This design was run with modified .lib files in place of the original ASAP7 PDK's. Gate delays, capacitances and power were changed (see the excerpt below), so these are not the results of the original ASAP7. The PDK's .lef, .gds and wire RC files are unchanged.

==> src/rtl/clk_div_multi_if.sv <==
// clk_div_multi_if: control/status bundle for the multi-channel clock divider.
//   i_clk_en      per-channel enable
//   i_div_ratio   per-channel ratio, channel c at [c*DIV_BITS +: DIV_BITS]
//   i_sync        one-cycle re-phase pulse shared by all channels
//   o_div_clk     divided clock per channel
//   o_period_tick one-cycle pulse with each divided-clock rising edge
//   o_active      channel is dividing (not idle, not bypassed)
interface clk_div_multi_if #(
   parameter int DIV_BITS = 8,
   parameter int NUM_CH   = 2
);
   logic [NUM_CH-1:0]          i_clk_en;
   logic [NUM_CH*DIV_BITS-1:0] i_div_ratio;
   logic                       i_sync;
   logic [NUM_CH-1:0]          o_div_clk;
   logic [NUM_CH-1:0]          o_period_tick;
   logic [NUM_CH-1:0]          o_active;

   modport master (
      output i_clk_en, i_div_ratio, i_sync,
      input  o_div_clk, o_period_tick, o_active
   );

   modport slave (
      input  i_clk_en, i_div_ratio, i_sync,
      output o_div_clk, o_period_tick, o_active
   );
endinterface

==> src/rtl/clk_div_multi.sv <==
// clk_div_multi: NUM_CH independent programmable integer clock dividers.
// Each channel divides i_ref_clk by its latched ratio R (low ceil(R/2),
// high floor(R/2)); ratio changes land only at period boundaries.
// Ports:
//   i_ref_clk  reference clock, all state on its rising edge
//   i_rst      asynchronous active-high reset
//   bus        clk_div_multi_if.slave (enables, ratios, sync, outputs)

// One divider channel.
module clk_div_ch #(
   parameter int DIV_BITS = 8
) (
   input  logic                ref_clk,
   input  logic                rst,
   input  logic                en,
   input  logic                sync,
   input  logic [DIV_BITS-1:0] ratio,
   output logic                div_clk,
   output logic                tick,
   output logic                active
);
   typedef enum logic [1:0] {IDLE, LOW, HIGH} state_t;

   state_t              state;
   logic [DIV_BITS-1:0] cnt;
   logic [DIV_BITS-1:0] r_act;
   logic                div_q;

   // ratio >= 2 means "divide"; 0/1 mean bypass
   logic                live_ok;
   logic [DIV_BITS-1:0] lo_len;
   logic [DIV_BITS-1:0] hi_len;

   assign live_ok = |ratio[DIV_BITS-1:1];
   // ceil(R/2) written so R = 2^DIV_BITS-1 does not overflow
   assign lo_len  = r_act - (r_act >> 1);
   assign hi_len  = r_act >> 1;

   always_ff @(posedge ref_clk or posedge rst) begin
      if (rst) begin
         state  <= IDLE;
         cnt    <= '0;
         r_act  <= '0;
         div_q  <= 1'b0;
         tick   <= 1'b0;
         active <= 1'b0;
      end else if (!en) begin
         state  <= IDLE;
         cnt    <= '0;
         div_q  <= 1'b0;
         tick   <= 1'b0;
         active <= 1'b0;
      end else if (state == IDLE || sync) begin
         // start (from IDLE) or re-phase (running channel): both act as e0
         tick <= 1'b0;
         cnt  <= '0;
         div_q <= 1'b0;
         if (live_ok) begin
            state  <= LOW;
            r_act  <= ratio;
            active <= 1'b1;
         end else begin
            state  <= IDLE;
            active <= 1'b0;
         end
      end else if (state == LOW) begin
         if (cnt == lo_len - 1'b1) begin
            state <= HIGH;
            div_q <= 1'b1;
            tick  <= 1'b1;
            cnt   <= '0;
         end else begin
            cnt  <= cnt + 1'b1;
            tick <= 1'b0;
         end
      end else begin
         tick <= 1'b0;
         if (cnt == hi_len - 1'b1) begin
            // period boundary: the only point where a new ratio is taken
            div_q <= 1'b0;
            cnt   <= '0;
            if (live_ok) begin
               state <= LOW;
               r_act <= ratio;
            end else begin
               state  <= IDLE;
               active <= 1'b0;
            end
         end else begin
            cnt <= cnt + 1'b1;
         end
      end
   end

   // Bypass passes the reference clock straight through; disabled is held low.
   always_comb begin
      div_clk = 1'b0;
      if (en) begin
         if (state == IDLE && !live_ok) div_clk = ref_clk;
         else                           div_clk = div_q;
      end
   end
endmodule

module clk_div_multi #(
   parameter int DIV_BITS = 8,
   parameter int NUM_CH   = 2
) (
   input  logic           i_ref_clk,
   input  logic           i_rst,
   clk_div_multi_if.slave bus
);
   logic [NUM_CH-1:0] div_clk;
   logic [NUM_CH-1:0] tick;
   logic [NUM_CH-1:0] active;

   for (genvar c = 0; c < NUM_CH; c++) begin : g_ch
      clk_div_ch #(.DIV_BITS(DIV_BITS)) u_ch (
         .ref_clk (i_ref_clk),
         .rst     (i_rst),
         .en      (bus.i_clk_en[c]),
         .sync    (bus.i_sync),
         .ratio   (bus.i_div_ratio[c*DIV_BITS +: DIV_BITS]),
         .div_clk (div_clk[c]),
         .tick    (tick[c]),
         .active  (active[c])
      );
   end

   assign bus.o_div_clk     = div_clk;
   assign bus.o_period_tick = tick;
   assign bus.o_active      = active;
endmodule

==> src/flat_wrapper.sv <==
// flat-port wrapper written by rule: the top's interface ports become plain ports
module clk_div_multi_flat 
#(
   parameter int DIV_BITS = 8,
   parameter int NUM_CH   = 2
)
  (i_ref_clk, i_rst, bus_i_clk_en, bus_i_div_ratio, bus_i_sync, bus_o_div_clk, bus_o_period_tick, bus_o_active);
  clk_div_multi_if #(.DIV_BITS(DIV_BITS), .NUM_CH(NUM_CH)) bus_i ();
  input  logic i_ref_clk;
  input  logic i_rst;
  input wire logic [$bits(bus_i.i_clk_en)-1:0] bus_i_clk_en;
  input wire logic [$bits(bus_i.i_div_ratio)-1:0] bus_i_div_ratio;
  input wire logic [$bits(bus_i.i_sync)-1:0] bus_i_sync;
  output wire logic [$bits(bus_i.o_div_clk)-1:0] bus_o_div_clk;
  output wire logic [$bits(bus_i.o_period_tick)-1:0] bus_o_period_tick;
  output wire logic [$bits(bus_i.o_active)-1:0] bus_o_active;
  assign bus_i.i_clk_en = bus_i_clk_en;
  assign bus_i.i_div_ratio = bus_i_div_ratio;
  assign bus_i.i_sync = bus_i_sync;
  assign bus_o_div_clk = bus_i.o_div_clk;
  assign bus_o_period_tick = bus_i.o_period_tick;
  assign bus_o_active = bus_i.o_active;
  clk_div_multi #(.DIV_BITS(DIV_BITS), .NUM_CH(NUM_CH)) u_core (.i_ref_clk(i_ref_clk), .i_rst(i_rst), .bus(bus_i));
endmodule
==> config.mk <==
export PLATFORM = asap7
export DESIGN_NAME = clk_div_multi_flat
export DESIGN_NICKNAME = d
export VERILOG_FILES = /design/src/rtl/clk_div_multi_if.sv /design/src/rtl/clk_div_multi.sv /design/src/flat_wrapper.sv
export SDC_FILE = /design/constraint.sdc
export NUM_CORES = 1
export LEC_CHECK = 0
export ABC_AREA = 1
export BUFFER_PORTS_ARGS = -buffer_cell BUFx2_ASAP7_75t_R
export CAP_MARGIN = 20
export CORE_MARGIN = 1
export CORE_UTILIZATION = 50
export CORNER = TC
export CTS_BUF_LIST = BUFx8_ASAP7_75t_R
export DETAILED_ROUTE_END_ITERATION = 16
export PLACE_DENSITY = 0.7
export SLEW_MARGIN = 0
export SYNTH_ARGS = -nofsm -noshare
export SYNTH_HDL_FRONTEND = slang
export SYNTH_SLANG_ARGS = --single-unit
export TC_NLDM_LIB_FILES = /design/modified/asap7sc7p5t_AO_RVT_TT_nldm_211120.lib /design/modified/asap7sc7p5t_INVBUF_RVT_TT_nldm_220122.lib /design/modified/asap7sc7p5t_OA_RVT_TT_nldm_211120.lib /design/modified/asap7sc7p5t_SIMPLE_RVT_TT_nldm_211120.lib /design/modified/asap7sc7p5t_SEQ_RVT_TT_nldm_220123.lib
==> constraint.sdc <==
# times in ps, capacitances in fF
create_clock -name i_ref_clk -period 460 [get_ports i_ref_clk]
set_input_delay 92 -clock i_ref_clk [delete_from_list [all_inputs] [get_ports i_ref_clk]]
set_output_delay 92 -clock i_ref_clk [all_outputs]
set_load 2 [all_outputs]
==> asap7_excerpts/config.mk <==
# Some lines of asap7/config.mk
# A value set with ?= is a default, which the design's own settings replace.
export DONT_USE_CELLS          = *x1p*_ASAP7* *xp*_ASAP7*
export DONT_USE_CELLS          += SDF* ICG*
export IO_PLACER_H             ?= M4
export IO_PLACER_V             ?= M5
export PLACE_DENSITY ?= 0.60
export MIN_ROUTING_LAYER       ?= M2
export MIN_CLK_ROUTING_LAYER   ?= M4
export MAX_ROUTING_LAYER       ?= M7
==> asap7_excerpts/tech.lef <==
# Some lines of asap7/lef/asap7_tech_1x_201209.lef
LAYER M2
  TYPE ROUTING ;
  DIRECTION HORIZONTAL ;
  WIDTH 0.018 ;
  PITCH 0.045 0.036 ;
END M2
LAYER M3
  TYPE ROUTING ;
  DIRECTION VERTICAL ;
  PITCH 0.036 ;
  WIDTH 0.018 ;
END M3
LAYER M4
  TYPE ROUTING ;
  DIRECTION HORIZONTAL ;
  PITCH 0.048 ;
  WIDTH 0.024 ;
END M4
LAYER M5
  TYPE ROUTING ;
  DIRECTION VERTICAL ;
  PITCH 0.048 ;
  WIDTH 0.024 ;
END M5
LAYER M6
  TYPE ROUTING ;
  DIRECTION HORIZONTAL ;
  PITCH 0.064 ;
  WIDTH 0.032 ;
END M6
LAYER M7
  TYPE ROUTING ;
  DIRECTION VERTICAL ;
  PITCH 0.064 ;
  WIDTH 0.032 ;
  TYPE ROUTING ;
  DIRECTION VERTICAL ;
END M7
# Some lines of asap7/lef/asap7sc7p5t_28_R_1x_220121a.lef
SITE asap7sc7p5t
  CLASS CORE ;
  SIZE 0.054 BY 0.270 ;
END asap7sc7p5t
==> asap7_excerpts/setRC.tcl <==
# Some lines of asap7/setRC.tcl
# Resistance in kohm and capacitance in fF, per um of wire. Final timing uses extracted values instead.
set_layer_rc -layer M2 -resistance 4.62311E-02 -capacitance 1.84542E-01
set_layer_rc -layer M3 -resistance 3.63251E-02 -capacitance 1.53955E-01
set_layer_rc -layer M4 -resistance 2.03083E-02 -capacitance 1.89434E-01
set_layer_rc -layer M5 -resistance 1.93005E-02 -capacitance 1.71593E-01
set_layer_rc -layer M6 -resistance 1.18619E-02 -capacitance 1.76146E-01
set_layer_rc -layer M7 -resistance 1.25311E-02 -capacitance 1.47030E-01
set_wire_rc -signal -resistance 3.23151E-02 -capacitance 1.73323E-01
set_wire_rc -clock -resistance 5.13971E-02 -capacitance 1.44549E-01
==> asap7_excerpts/modified/cells.lib <==
/* modified .lib: these are not the original PDK's values */
/* An excerpt, not the whole library; the values are the modified ones that the flow read. It holds,
   for a selection of cell families, the type with the most instances after synthesis of run 1. The
   tables are samples, cut to their first index points. Units and nominal conditions, the same in
   each file, are given once. Everything else is left out. */
/* /design/modified/asap7sc7p5t_AO_RVT_TT_nldm_211120.lib (modified) */
library (asap7sc7p5t_AO_RVT_TT_nldm_211120) {
  delay_model : table_lookup;
  capacitive_load_unit (1,ff);
  leakage_power_unit : "1pW";
  time_unit : "1ps";
  voltage_unit : "1V";
  nom_voltage : 0.7;
  lu_table_template (delay_template_7x7_x1) {
    variable_1 : input_net_transition;
    variable_2 : total_output_net_capacitance;
  }
  cell (AOI21x1_ASAP7_75t_R) {
    area : 0.11664;
    leakage_power () {
      value : 171.395;
    }
    pin (Y) {
      direction : output;
      function : "(!A1 * !B) + (!A2 * !B)";
      timing () {
        related_pin : "A1";
        timing_sense : negative_unate;
        timing_type : combinational;
        cell_rise (delay_template_7x7_x1) {
          index_1 ("5, 10, 20");
          index_2 ("0.36, 0.72, 1.44");
          values ( \
            "8.55295, 10.1525, 13.2259", \
            "9.85847, 11.4428, 14.5346", \
            "11.8064, 13.7136, 17.1495" \
          );
        }
      }
    }
    pin (A1) {
      direction : input;
      capacitance : 1.17927;
      rise_capacitance : 1.16476;
      fall_capacitance : 1.17927;
    }
    pin (A2) {
      direction : input;
      capacitance : 1.02109;
      rise_capacitance : 1.02109;
      fall_capacitance : 1.02021;
    }
    pin (B) {
      direction : input;
      capacitance : 1.20243;
      rise_capacitance : 1.20243;
      fall_capacitance : 1.20034;
    }
  }
}
/* /design/modified/asap7sc7p5t_INVBUF_RVT_TT_nldm_220122.lib (modified) */
library (asap7sc7p5t_INVBUF_RVT_TT_nldm_211120) {
  lu_table_template (delay_template_7x7_x1) {
    variable_1 : input_net_transition;
    variable_2 : total_output_net_capacitance;
  }
  cell (BUFx2_ASAP7_75t_R) {
    area : 0.0729;
    leakage_power () {
      value : 208.732;
    }
    pin (Y) {
      direction : output;
      function : "A";
      timing () {
        related_pin : "A";
        timing_sense : positive_unate;
        timing_type : combinational;
        cell_rise (delay_template_7x7_x1) {
          index_1 ("5, 10");
          index_2 ("1.44, 2.88, 5.76");
          values ( \
            "18.3388, 21.9293, 28.3994", \
            "20.2639, 23.7789, 30.3676" \
          );
        }
      }
    }
    pin (A) {
      direction : input;
      capacitance : 0.438109;
      rise_capacitance : 0.438109;
      fall_capacitance : 0.438069;
    }
  }
  cell (INVx1_ASAP7_75t_R) {
    area : 0.04374;
    leakage_power () {
      value : 86.97;
    }
    pin (Y) {
      direction : output;
      function : "!A";
      timing () {
        related_pin : "A";
        timing_sense : negative_unate;
        timing_type : combinational;
        cell_rise (delay_template_7x7_x1) {
          index_1 ("5, 10");
          index_2 ("0.72, 1.44, 2.88");
          values ( \
            "11.3968, 16.2381, 25.6996", \
            "14.3539, 19.1662, 28.5663" \
          );
        }
      }
    }
    pin (A) {
      direction : input;
      capacitance : 0.657124;
      rise_capacitance : 0.657124;
      fall_capacitance : 0.656826;
    }
  }
}
/* /design/modified/asap7sc7p5t_OA_RVT_TT_nldm_211120.lib (modified) */
library (asap7sc7p5t_OA_RVT_TT_nldm_211120) {
  lu_table_template (delay_template_7x7_x1) {
    variable_1 : input_net_transition;
    variable_2 : total_output_net_capacitance;
  }
  cell (OAI21x1_ASAP7_75t_R) {
    area : 0.11664;
    leakage_power () {
      value : 218.533;
    }
    pin (Y) {
      direction : output;
      function : "(!A1 * !A2) + (!B)";
      timing () {
        related_pin : "A1";
        timing_sense : negative_unate;
        timing_type : combinational;
        cell_rise (delay_template_7x7_x1) {
          index_1 ("5, 10");
          index_2 ("0.72, 1.44, 2.88");
          values ( \
            "13.741, 17.5313, 25.0535", \
            "15.7586, 19.5869, 27.1566" \
          );
        }
      }
    }
    pin (A1) {
      direction : input;
      capacitance : 1.24589;
      rise_capacitance : 1.24589;
      fall_capacitance : 1.2287;
    }
    pin (A2) {
      direction : input;
      capacitance : 1.0668;
      rise_capacitance : 1.0668;
      fall_capacitance : 1.06671;
    }
    pin (B) {
      direction : input;
      capacitance : 1.40077;
      rise_capacitance : 1.39838;
      fall_capacitance : 1.40077;
    }
  }
}
/* /design/modified/asap7sc7p5t_SIMPLE_RVT_TT_nldm_211120.lib (modified) */
library (asap7sc7p5t_SIMPLE_RVT_TT_nldm_211120) {
  lu_table_template (delay_template_7x7_x1) {
    variable_1 : input_net_transition;
    variable_2 : total_output_net_capacitance;
  }
  power_lut_template (power_template_7x7_x1) {
    variable_1 : input_transition_time;
    variable_2 : total_output_net_capacitance;
  }
  cell (AND2x2_ASAP7_75t_R) {
    area : 0.08748;
    leakage_power () {
      value : 308.559;
    }
    pin (Y) {
      direction : output;
      function : "(A * B)";
      timing () {
        related_pin : "A";
        timing_sense : positive_unate;
        timing_type : combinational;
        cell_rise (delay_template_7x7_x1) {
          index_1 ("5, 10");
          index_2 ("1.44, 2.88, 5.76");
          values ( \
            "31.787, 37.6485, 47.8323", \
            "33.7684, 39.6122, 49.8353" \
          );
        }
      }
    }
    pin (A) {
      direction : input;
      capacitance : 0.560658;
      rise_capacitance : 0.560658;
      fall_capacitance : 0.545319;
    }
    pin (B) {
      direction : input;
      capacitance : 0.610534;
      rise_capacitance : 0.610189;
      fall_capacitance : 0.610534;
    }
  }
  cell (NAND2x1_ASAP7_75t_R) {
    area : 0.08748;
    leakage_power () {
      value : 99.4467;
    }
    pin (Y) {
      direction : output;
      function : "(!A) + (!B)";
      timing () {
        related_pin : "A";
        timing_sense : negative_unate;
        timing_type : combinational;
        cell_rise (delay_template_7x7_x1) {
          index_1 ("5, 10");
          index_2 ("0.72, 1.44, 2.88");
          values ( \
            "9.33939, 12.0072, 17.2105", \
            "10.8833, 13.6386, 18.8246" \
          );
        }
      }
      internal_power () {
        related_pin : "B";
        rise_power (power_template_7x7_x1) {
          index_1 ("5, 10, 20");
          index_2 ("0.72, 1.44, 2.88");
          values ( \
            "0.273392, 0.284267, 0.293076", \
            "0.262636, 0.271157, 0.281013", \
            "0.251997, 0.25848, 0.2683" \
          );
        }
      }
    }
    pin (A) {
      direction : input;
      capacitance : 1.00999;
      rise_capacitance : 1.00999;
      fall_capacitance : 0.97305;
    }
    pin (B) {
      direction : input;
      capacitance : 1.01014;
      rise_capacitance : 1.00862;
      fall_capacitance : 1.01014;
    }
  }
  cell (NOR2x1_ASAP7_75t_R) {
    area : 0.08748;
    leakage_power () {
      value : 108.323;
    }
    pin (Y) {
      direction : output;
      function : "(!A * !B)";
      timing () {
        related_pin : "A";
        timing_sense : negative_unate;
        timing_type : combinational;
        cell_rise (delay_template_7x7_x1) {
          index_1 ("5, 10, 20");
          index_2 ("0.72, 1.44, 2.88");
          values ( \
            "14.9088, 19.4157, 28.2944", \
            "17.3242, 21.8666, 30.7915", \
            "21.159, 26.2137, 35.1864" \
          );
        }
      }
    }
    pin (A) {
      direction : input;
      capacitance : 1.08147;
      rise_capacitance : 1.04084;
      fall_capacitance : 1.08147;
    }
    pin (B) {
      direction : input;
      capacitance : 1.09855;
      rise_capacitance : 1.09855;
      fall_capacitance : 1.09589;
    }
  }
  cell (OR3x1_ASAP7_75t_R) {
    area : 0.08748;
    leakage_power () {
      value : 132.374;
    }
    pin (Y) {
      direction : output;
      function : "(A) + (B) + (C)";
      timing () {
        related_pin : "A";
        timing_sense : positive_unate;
        timing_type : combinational;
        cell_rise (delay_template_7x7_x1) {
          index_1 ("5, 10, 20");
          index_2 ("0.72, 1.44");
          values ( \
            "14.5021, 17.8378", \
            "16.3286, 19.658", \
            "19.4624, 22.7999" \
          );
        }
      }
    }
    pin (A) {
      direction : input;
      capacitance : 0.520528;
      rise_capacitance : 0.520528;
      fall_capacitance : 0.518683;
    }
    pin (B) {
      direction : input;
      capacitance : 0.486695;
      rise_capacitance : 0.476734;
      fall_capacitance : 0.486695;
    }
    pin (C) {
      direction : input;
      capacitance : 0.486946;
      rise_capacitance : 0.476056;
      fall_capacitance : 0.486946;
    }
  }
  cell (TIEHIx1_ASAP7_75t_R) {
    area : 0.04374;
    leakage_power () {
      value : 1.28018;
    }
    pin (H) {
      direction : output;
      function : "1";
    }
  }
  cell (XOR2x2_ASAP7_75t_R) {
    area : 0.16038;
    leakage_power () {
      value : 531.235;
    }
    pin (Y) {
      direction : output;
      function : "(A * !B) + (!A * B)";
      timing () {
        related_pin : "A";
        timing_sense : positive_unate;
        timing_type : combinational;
        when : "!B";
        cell_rise (delay_template_7x7_x1) {
          index_1 ("5, 10");
          index_2 ("1.44, 2.88, 5.76");
          values ( \
            "27.9968, 32.7449, 40.8824", \
            "29.4629, 34.2077, 42.3451" \
          );
        }
      }
      internal_power () {
        related_pin : "B";
        when : "!A";
        rise_power (power_template_7x7_x1) {
          index_1 ("5, 10, 20");
          index_2 ("1.44, 2.88");
          values ( \
            "0.209943, 0.216508", \
            "0.206971, 0.2139", \
            "0.204016, 0.210185" \
          );
        }
      }
    }
    pin (A) {
      direction : input;
      capacitance : 0.893212;
      rise_capacitance : 0.813973;
      fall_capacitance : 0.893212;
    }
    pin (B) {
      direction : input;
      capacitance : 0.94287;
      rise_capacitance : 0.94287;
      fall_capacitance : 0.935407;
    }
  }
}
/* /design/modified/asap7sc7p5t_SEQ_RVT_TT_nldm_220123.lib (modified) */
library (asap7sc7p5t_SEQ_RVT_TT_nldm_220123) {
  lu_table_template (delay_template_7x7) {
    variable_1 : input_net_transition;
    variable_2 : total_output_net_capacitance;
  }
  power_lut_template (passive_power_template_7x1) {
    variable_1 : input_transition_time;
  }
  cell (DFFASRHQNx1_ASAP7_75t_R) {
    area : 0.37908;
    leakage_power () {
      value : 588.652;
    }
    pin (QN) {
      direction : output;
      function : "IQN";
      timing () {
        related_pin : "CLK";
        timing_sense : non_unate;
        timing_type : rising_edge;
        cell_rise (delay_template_7x7) {
          index_1 ("5, 10");
          index_2 ("0.72, 1.44");
          values ( \
            "65.6461, 72.2849", \
            "67.8537, 74.4904" \
          );
        }
      }
    }
    pin (CLK) {
      direction : input;
      capacitance : 0.560108;
      rise_capacitance : 0.560108;
      fall_capacitance : 0.557926;
      internal_power () {
        when : "(!D * !RESETN * !SETN * !QN)";
        rise_power (passive_power_template_7x1) {
          index_1 ("5, 10, 20");
          values ( \
            "0.323087, 0.319571, 0.313666" \
          );
        }
      }
    }
    pin (D) {
      direction : input;
      capacitance : 0.679632;
      rise_capacitance : 0.679632;
      fall_capacitance : 0.676094;
    }
    pin (RESETN) {
      direction : input;
      capacitance : 0.895146;
      rise_capacitance : 0.895146;
      fall_capacitance : 0.892162;
    }
    pin (SETN) {
      direction : input;
      capacitance : 1.30613;
      rise_capacitance : 1.30346;
      fall_capacitance : 1.30613;
    }
    ff (IQN,IQNN) {
      clear : "!SETN";
      clocked_on : "CLK";
      next_state : "!D";
      preset : "!RESETN";
    }
  }
}
# results with the modified .lib
# Yosys cells after proc, flatten, opt, wreduce, memory -nomap -nowiden
# Index checks and enable logic that the tools add are counted.
# totals
wordCells	120
register_bits	42
out_inout_bits	6
input_bits	21
# classes
eq_ne	18
n_addsub	8
n_reduce_logical	18
mux	64
# op_table
operator	n
8-bit two-way mux	18
1-bit two-way mux	36
8-bit equality test	4
2-bit two-way mux	10
8-bit by 1-bit adder with 8-bit output, second input constant	2
7-bit by 1-bit subtractor with 8-bit output, second input constant	2
8-bit by 1-bit subtractor with 8-bit output, second input constant	2
8-bit by 7-bit subtractor with 8-bit output	2
7-bit OR reduction	2
3-bit AND reduction	4
4-bit by 1-bit inequality test with 1-bit output, second input constant	2
4-bit by 3-bit inequality test with 1-bit output, second input constant	2
3-bit by 1-bit inequality test with 1-bit output, second input constant	2
3-bit by 2-bit inequality test with 1-bit output, second input constant	2
3-bit inequality test, second input constant	2
2-bit by 1-bit equality test with 1-bit output, second input constant	2
2-bit zero test	2
2-bit inequality test, second input constant	2
2-bit AND reduction	2
2-bit nonzero test	2
1-bit logical AND	2
1-bit zero test	2
1-bit logical OR	2

# Longest topological paths before layout
# Gate-level depths: netlist of run 1.
# logic_depth
ltp_word	7
mapped_depth	14
depth_no_buf	13

# Cells and area by module
# Synthesis of run 1 repeated with hierarchy kept, for this count alone.
# unflattened
hier_cells	452
area_unflattened_um2	58.553
# by_module_without_submodules
mod	cells_each	seq_area_each_um2	n_inst	area_each_um2
clk_div_ch at u_core.g_ch[1].u_ch	221	7.582	1	29.408
clk_div_ch at u_core.g_ch[0].u_ch	231	7.582	1	29.145

# The excerpt's cells in the synthesized netlist of run 1
# synth_cells_by_type
lib_cell	n	area_um2
NAND2x1	112	9.798
INVx1	55	2.406
DFFASRHQNx1	40	15.163
AOI21x1	25	2.916
XOR2x2	22	3.528
BUFx2	18	1.312
OAI21x1	15	1.750
OR3x1	14	1.225
NOR2x1	6	0.525
AND2x2	2	0.175
TIEHIx1	1	0.044
other types (23)	126	18.298
all cells	436	57.139

# results with the modified .lib
==> results.json, run 1 <==
{
  "slew_violations": 0,
  "layout_commonest_cell": "NAND2x1",
  "leakage_nw": 62.88,
  "fin_util": 0.5589,
  "grt_pass1_vias": 3402,
  "ios": 27,
  "yosysTopAreaCell": "DFFASRHQNx1",
  "grt_setup_unrepaired": "yes",
  "synth_area_leaders": "DFFASRHQNx1, NAND2x1, NAND3x1",
  "path_delay_family": "buffers and inverters",
  "end_kind": "primary output",
  "clkTransAtPathRegs_ps": 21,
  "die_area_um2": 161.0,
  "cpMostUsedCell": "BUFx8",
  "cp_num_cells": 6,
  "drc": 0,
  "wl_m2_um": 406,
  "max_stage_delay_ps": 33,
  "portBuffers": 26,
  "core_area_um2": 112.0,
  "cp-endpoint": "bus_o_div_clk[1]",
  "pre_cts_ws_ps": 36.54,
  "crit_buf_inv": 4,
  "critical_path_arrival_ps": 361,
  "gr-total-overflow": 0,
  "drt_iter0_markers": 116,
  "fp.dieW_um": 12.69,
  "cp-startpoint": "i_ref_clk",
  "syn_inst": 436,
  "reg2reg_to": "u_core.g_ch[1].u_ch.r_act[2]$_DFFE_PP0P_",
  "avgSynthCellArea_um2": 0.1311,
  "cts.hold.buffers_added": 0,
  "vias": 3552,
  "drt-total-wl_um": 927,
  "async_flop_share": 1.000,
  "postCtsSetupBuffers": 0,
  "cts.repair.resized": 0,
  "cts_root_buffer": "BUFx8",
  "layout.cells.non_filler": 571,
  "clock_latency_ps": 54,
  "syn_to_final_growth_pct": 9.569,
  "wl_m4_um": 62,
  "h-tree-depth": 2,
  "grt_start_max_net_pins": 41,
  "diodes": 0,
  "critPathKind": "clock port to primary output",
  "start_kind": "clock port",
  "relSlewSlack": 0.5090,
  "timing.hold.ws_ps": 53.15,
  "vdd_drop_max_mv": 2.720,
  "r2r_cells": 11,
  "track_usage": 0.07342,
  "final.setup.tns_ps": 0,
  "synthFlopType": "DFFASRHQNx1",
  "synth.cell_area_um2": 57.14,
  "cp_data_required_time_ps": 368,
  "crit_fanout": 14,
  "hold_class": "input pin to register",
  "vias_per_cell": 6.221,
  "cts_tree": "built",
  "nets": 513,
  "maxUsedRoutingLayer": "M5",
  "power.density_nw_per_um2": 6682,
  "cts-buffers-inserted": 5,
  "place_hpwl_um": 756.7,
  "worst_pin_slew_ps": 157.1,
  "dr_wl_m3_um": 445,
  "place_inst": 562,
  "path_cells": "BUFx8 -> BUFx8 -> INVx2 -> OR3x1 -> AOI21x1 -> BUFx3",
  "min_from": "bus_i_div_ratio[8]",
  "hold_viol": 0,
  "cap_violations": 0,
  "gp_congestion": 0.5352,
  "drt_pass1_iterations": 4,
  "ys_ff_latch": 40,
  "layout_common_cells": "NAND2x1, INVx1, DFFASRHQNx1, TIEHIx1, NAND3x1",
  "start_util": 0.5101,
  "regToRegSetupSlack_ps": 36,
  "synth_cell_type_count": 34,
  "slowest_stage": "BUFx8",
  "r2r_start": "u_core.g_ch[1].u_ch.r_act[5]$_DFFE_PP0P_",
  "wire_per_inst_um": 1.623,
  "drtAntennaViolNets": 0,
  "setup_ws_ps": 7.422,
  "yosys_warnings": 1,
  "cts_buffer_depth": 2,
  "rows": 39,
  "clock_skew_ps": 3.701,
  "die_h_um": 12.69,
  "synth_top_area_frac": 0.2654,
  "finalSetupViolCount": 0,
  "status": "finished clean",
  "seq_area_frac_synth": 0.2654,
  "drive_gt1_frac": 0.2373,
  "grt_pass1_wl_um": 1560
}
## cell usage after synthesis (4+ instances only)
| cell | count |
|---|---|
| BUFx2 | 18 |
| AOI211x1 | 19 |
| AOI21x1 | 25 |
| BUFx3 | 8 |
| NOR2x1 | 6 |
| INVx2 | 4 |
| OAI21x1 | 15 |
| NAND3x1 | 34 |
| OR2x2 | 4 |
| XNOR2x2 | 17 |
| NAND2x2 | 5 |
| OR4x1 | 4 |
| NAND2x1 | 112 |
| DFFASRHQNx1 | 40 |
| INVx1 | 55 |
| AO21x1 | 8 |
| XOR2x2 | 22 |
| OR3x1 | 14 |
## layout make-up
| class | instances | area [um2] |
|---|---|---|
| fill | 615 | 49.41 |
| multi-input combinational | 302 | 36.06 |
| sequential | 40 | 15.16 |
| timing repair buffer | 38 | 3.033 |
| inverter | 61 | 2.872 |
| tap | 78 | 2.274 |
| tie | 40 | 1.750 |
| clock buffer | 7 | 1.050 |
| clock inverter | 5 | 0.4082 |
## power breakdown
group | internal [mW] | switching [mW]
Sequential | 0.0985 | 0.0155
Combinational | 0.0895 | 0.119
Clock | 0.0464 | 0.0500
## flip-flops by register name (all words and copies together) (netlist names)
signal,flops
u_core.g_ch.u_ch.r_act,16
u_core.g_ch.u_ch.state,2
u_core.g_ch.u_ch.div_q,2
u_core.g_ch.u_ch.active,2
u_core.g_ch.u_ch.tick,2
u_core.g_ch.u_ch.cnt,16
## worst min-delay path by stage
stage,to,slack (ps),cells after the start
5_1_grt,u_core.g_ch[1].u_ch.r_act[2]$_DFFE_PP0P_,51,3
2_1_floorplan,u_core.g_ch[0].u_ch.active$_DFFE_PP0P_,72,1
4_1_cts,u_core.g_ch[1].u_ch.r_act[0]$_DFFE_PP0P_,53,3
3_3_place_gp,u_core.g_ch[0].u_ch.active$_DFFE_PP0P_,75,1
6_report,u_core.g_ch[1].u_ch.r_act[0]$_DFFE_PP0P_,53,3
3_5_place_dp,u_core.g_ch[0].u_ch.active$_DFFE_PP0P_,75,1
## layer usage
| metal | up-vias | global-route usage |
|---|---|---|
| M1 | 1439 | - |
| M2 | 1986 | 0.1835 |
| M3 | 117 | 0.1385 |
| M4 | 10 | 0.02086 |
| M5 | 0 | 0.01648 |
| M6 | 0 | 0 |
| M7 | - | 0 |
## tightest hold or removal path, cell delays in order
cell	delay [ps]
BUFx2	16
NAND2x1	11
NAND2x1	8
## stage by stage
stage	power, mW	instance area [um2]
finish	0.4184	62.61
global route	0.4346	62.61
CTS	0.4189	62.55
detailed placement	0.3264	61.34
global placement	0.3245	61.34
floorplan	0.3161	58.84
## logic make-up (layout without fill, tap and decap cells)
family                    after synthesis  after routing  synth area share
AOI/OAI and AO/OA                      71             71            0.1618
xor gates and xnor gates               40             40            0.1125
buffers and inverters                  93            111            0.1028
DFF                                    40             40            0.2654
other                                   1             40         0.0007655
and+or+nand+nor                       191            191            0.3567
Note: power is estimated with default switching activity, not from simulation.
==> run 2: changes to the inputs <==
--- a/config.mk
+++ b/config.mk
@@ -14,6 +14,7 @@
 export CTS_BUF_LIST = BUFx8_ASAP7_75t_R
 export DETAILED_ROUTE_END_ITERATION = 16
 export PLACE_DENSITY = 0.7
+export REMOVE_ABC_BUFFERS = 1
 export SLEW_MARGIN = 0
 export SYNTH_ARGS = -nofsm -noshare
 export SYNTH_HDL_FRONTEND = slang
# results with the modified .lib
==> results.json, run 2 (same netlist as run 1, synthesis figures left out) <==
{
  "status": "finished clean",
  "clock_skew_ps": 3.386,
  "multi_input_area_um2": 36.06,
  "maxUsedRoutingLayer": "M5",
  "relSlewSlack": 0.5050,
  "cp_data_required_time_ps": 368,
  "wl_m2_um": 374,
  "clkPwrFrac": 0.218,
  "die_h_um": 12.69,
  "swShare": 0.4332,
  "regArea_um2": 15.16,
  "clkTransAtPathRegs_ps": 21,
  "cts_tree": "built",
  "power.density_nw_per_um2": 6565,
  "grt_start_max_net_pins": 41,
  "layout_common_cells": "NAND2x1, INVx1, DFFASRHQNx1, TIEHIx1, NAND3x1",
  "clock_latency_ps": 53,
  "postCtsSetupBuffers": 0,
  "syn_to_final_growth_pct": 9.390,
  "diodes": 0,
  "n_fill_cell": 589,
  "cts_buffer_depth": 2,
  "worst_pin_slew_ps": 158.4,
  "p_int_uw": 232.5,
  "drt_iter0_markers": 90,
  "grt_pass1_vias": 3554,
  "vdd_drop_max_mv": 2.648,
  "gr-total-overflow": 0,
  "slew_violations": 0,
  "vias": 3510,
  "cts_root_buffer": "BUFx8",
  "timing.hold.ws_ps": 54.23,
  "hold_viol": 0,
  "wl_m4_um": 59,
  "rows": 39,
  "leakage_nw": 62.37,
  "grt_pass1_wl_um": 1572,
  "layout.cells.non_filler": 572,
  "largestRegisters": "u_core.g_ch.u_ch.cnt: 16 flops, u_core.g_ch.u_ch.r_act: 16 flops",
  "drc": 0,
  "dr_wl_m3_um": 461,
  "die_area_um2": 161.0,
  "drt-total-wl_um": 908,
  "place_hpwl_um": 754.7,
  "ios": 27,
  "drive_gt1_frac": 0.2368,
  "p_sw_uw": 177.8,
  "cts-buffers-inserted": 5,
  "start_util": 0.5101,
  "critPathKind": "clock port to primary output",
  "cap_violations": 0,
  "core_area_um2": 112.0,
  "wire_per_inst_um": 1.587,
  "critical_path_arrival_ps": 360,
  "cpMostUsedCell": "BUFx8",
  "vias_per_cell": 6.136,
  "drt_pass1_iterations": 2,
  "track_usage": 0.07262,
  "fp.dieW_um": 12.69,
  "h-tree-depth": 2,
  "path_cells": "BUFx8 -> BUFx8 -> INVx2 -> OR3x1 -> AOI21x1 -> BUFx2",
  "p_seq_frac": 0.278,
  "slowest_stage": "BUFx8",
  "gp_congestion": 0.5225,
  "crit_fanout": 12,
  "portBuffers": 26,
  "drtAntennaViolNets": 0,
  "final.setup.tns_ps": 0,
  "max_stage_delay_ps": 32,
  "p_comb_frac": 0.504,
  "finalSetupViolCount": 0,
  "end_kind": "primary output",
  "start_kind": "clock port",
  "layout_commonest_cell": "NAND2x1",
  "place_inst": 563,
  "nets": 514,
  "hold_class": "input pin to register",
  "grt_setup_unrepaired": "no"
}
-- run 2: cell count changes in the layout (fill, tap and decap cells not counted) --
cell    delta
BUFx2      +2
BUFx6f     -1
INVx1      +1
INVx3      +2
INVx4      -2
INVx6      -1
-- run 2: timing repair --
action	4_1_cts	5_1_grt
endpoints found under the hold margin	0	0
hold buffers	0	0
resized for setup	0	2
setup endpoints to repair	0	2
-- run 2: power by group through the flow --
| stage | combinational [mW] | clock [mW] | sequential, mW |
|---|---|---|---|
| 2_1_floorplan | 0.177 | 0.00165 | 0.121 |
| 4_1_cts | 0.208 | 0.0890 | 0.115 |
| 3_5_place_dp | 0.207 | 0.00167 | 0.117 |
| 3_3_place_gp | 0.206 | 0.00167 | 0.117 |
| 6_report | 0.207 | 0.0893 | 0.114 |
| 5_1_grt | 0.217 | 0.0943 | 0.115 |
-- run 2: per-stage QoR --
stage               worst slack [ps]  area, um2  utilization  total power [mW]
finish                         7.652      62.50       0.5580            0.4104
global route                 0.07583      62.50       0.5580            0.4264
CTS                            3.594      62.48       0.5577            0.4114
detailed placement             36.53      61.37       0.5478            0.3261
global placement               46.17      61.37       0.5478            0.3240
floorplan                     -4.462      55.87            -            0.2995
-- run 2: final timing paths --
path / start / end / slack [ps] / depth (start not counted)
worst max-delay path: i_ref_clk / bus_o_div_clk[1] / 8 / 6
worst min-delay path: bus_i_div_ratio[9] / u_core.g_ch[1].u_ch.r_act[1]$_DFFE_PP0P_ / 54 / 3
worst max register to register: u_core.g_ch[1].u_ch.r_act[4]$_DFFE_PP0P_ / u_core.g_ch[1].u_ch.cnt[6]$_DFF_PP0_ / 39 / 9
worst min register to register: u_core.g_ch[0].u_ch.active$_DFFE_PP0P_ / u_core.g_ch[0].u_ch.active$_DFFE_PP0P_ / 74 / 1
max in group asynchronous: i_rst / u_core.g_ch[1].u_ch.cnt[4]$_DFF_PP0_ / 336 / 3
min in group asynchronous: i_rst / u_core.g_ch[0].u_ch.div_q$_DFFE_PP0P_ / 76 / 3
-- run 2: routing by layer --
| metal | vias up | GRT usage |
|---|---|---|
| M1 | 1441 | - |
| M2 | 1942 | 0.1705 |
| M4 | 15 | 0.01963 |
| M6 | 0 | 0 |
| M5 | 0 | 0.01394 |
| M3 | 112 | 0.1487 |
| M7 | - | 0 |
-- run 2: area by class of cell --
cell class | instances | area share
multi-input combinational | 302 | 0.5769
tap | 78 | 0.03639
tie | 40 | 0.02799
clock inverter | 5 | 0.004899
timing repair buffer | 39 | 0.04899
clock buffer | 7 | 0.01633
inverter | 61 | 0.04595
sequential | 40 | 0.2426
-- run 2: critical path: cells and delay by family --
family                 cells  cell delay (ps)
AOI/OAI and AO/OA          1               10
and+or+nand+nor            1               21
buffers and inverters      4               98
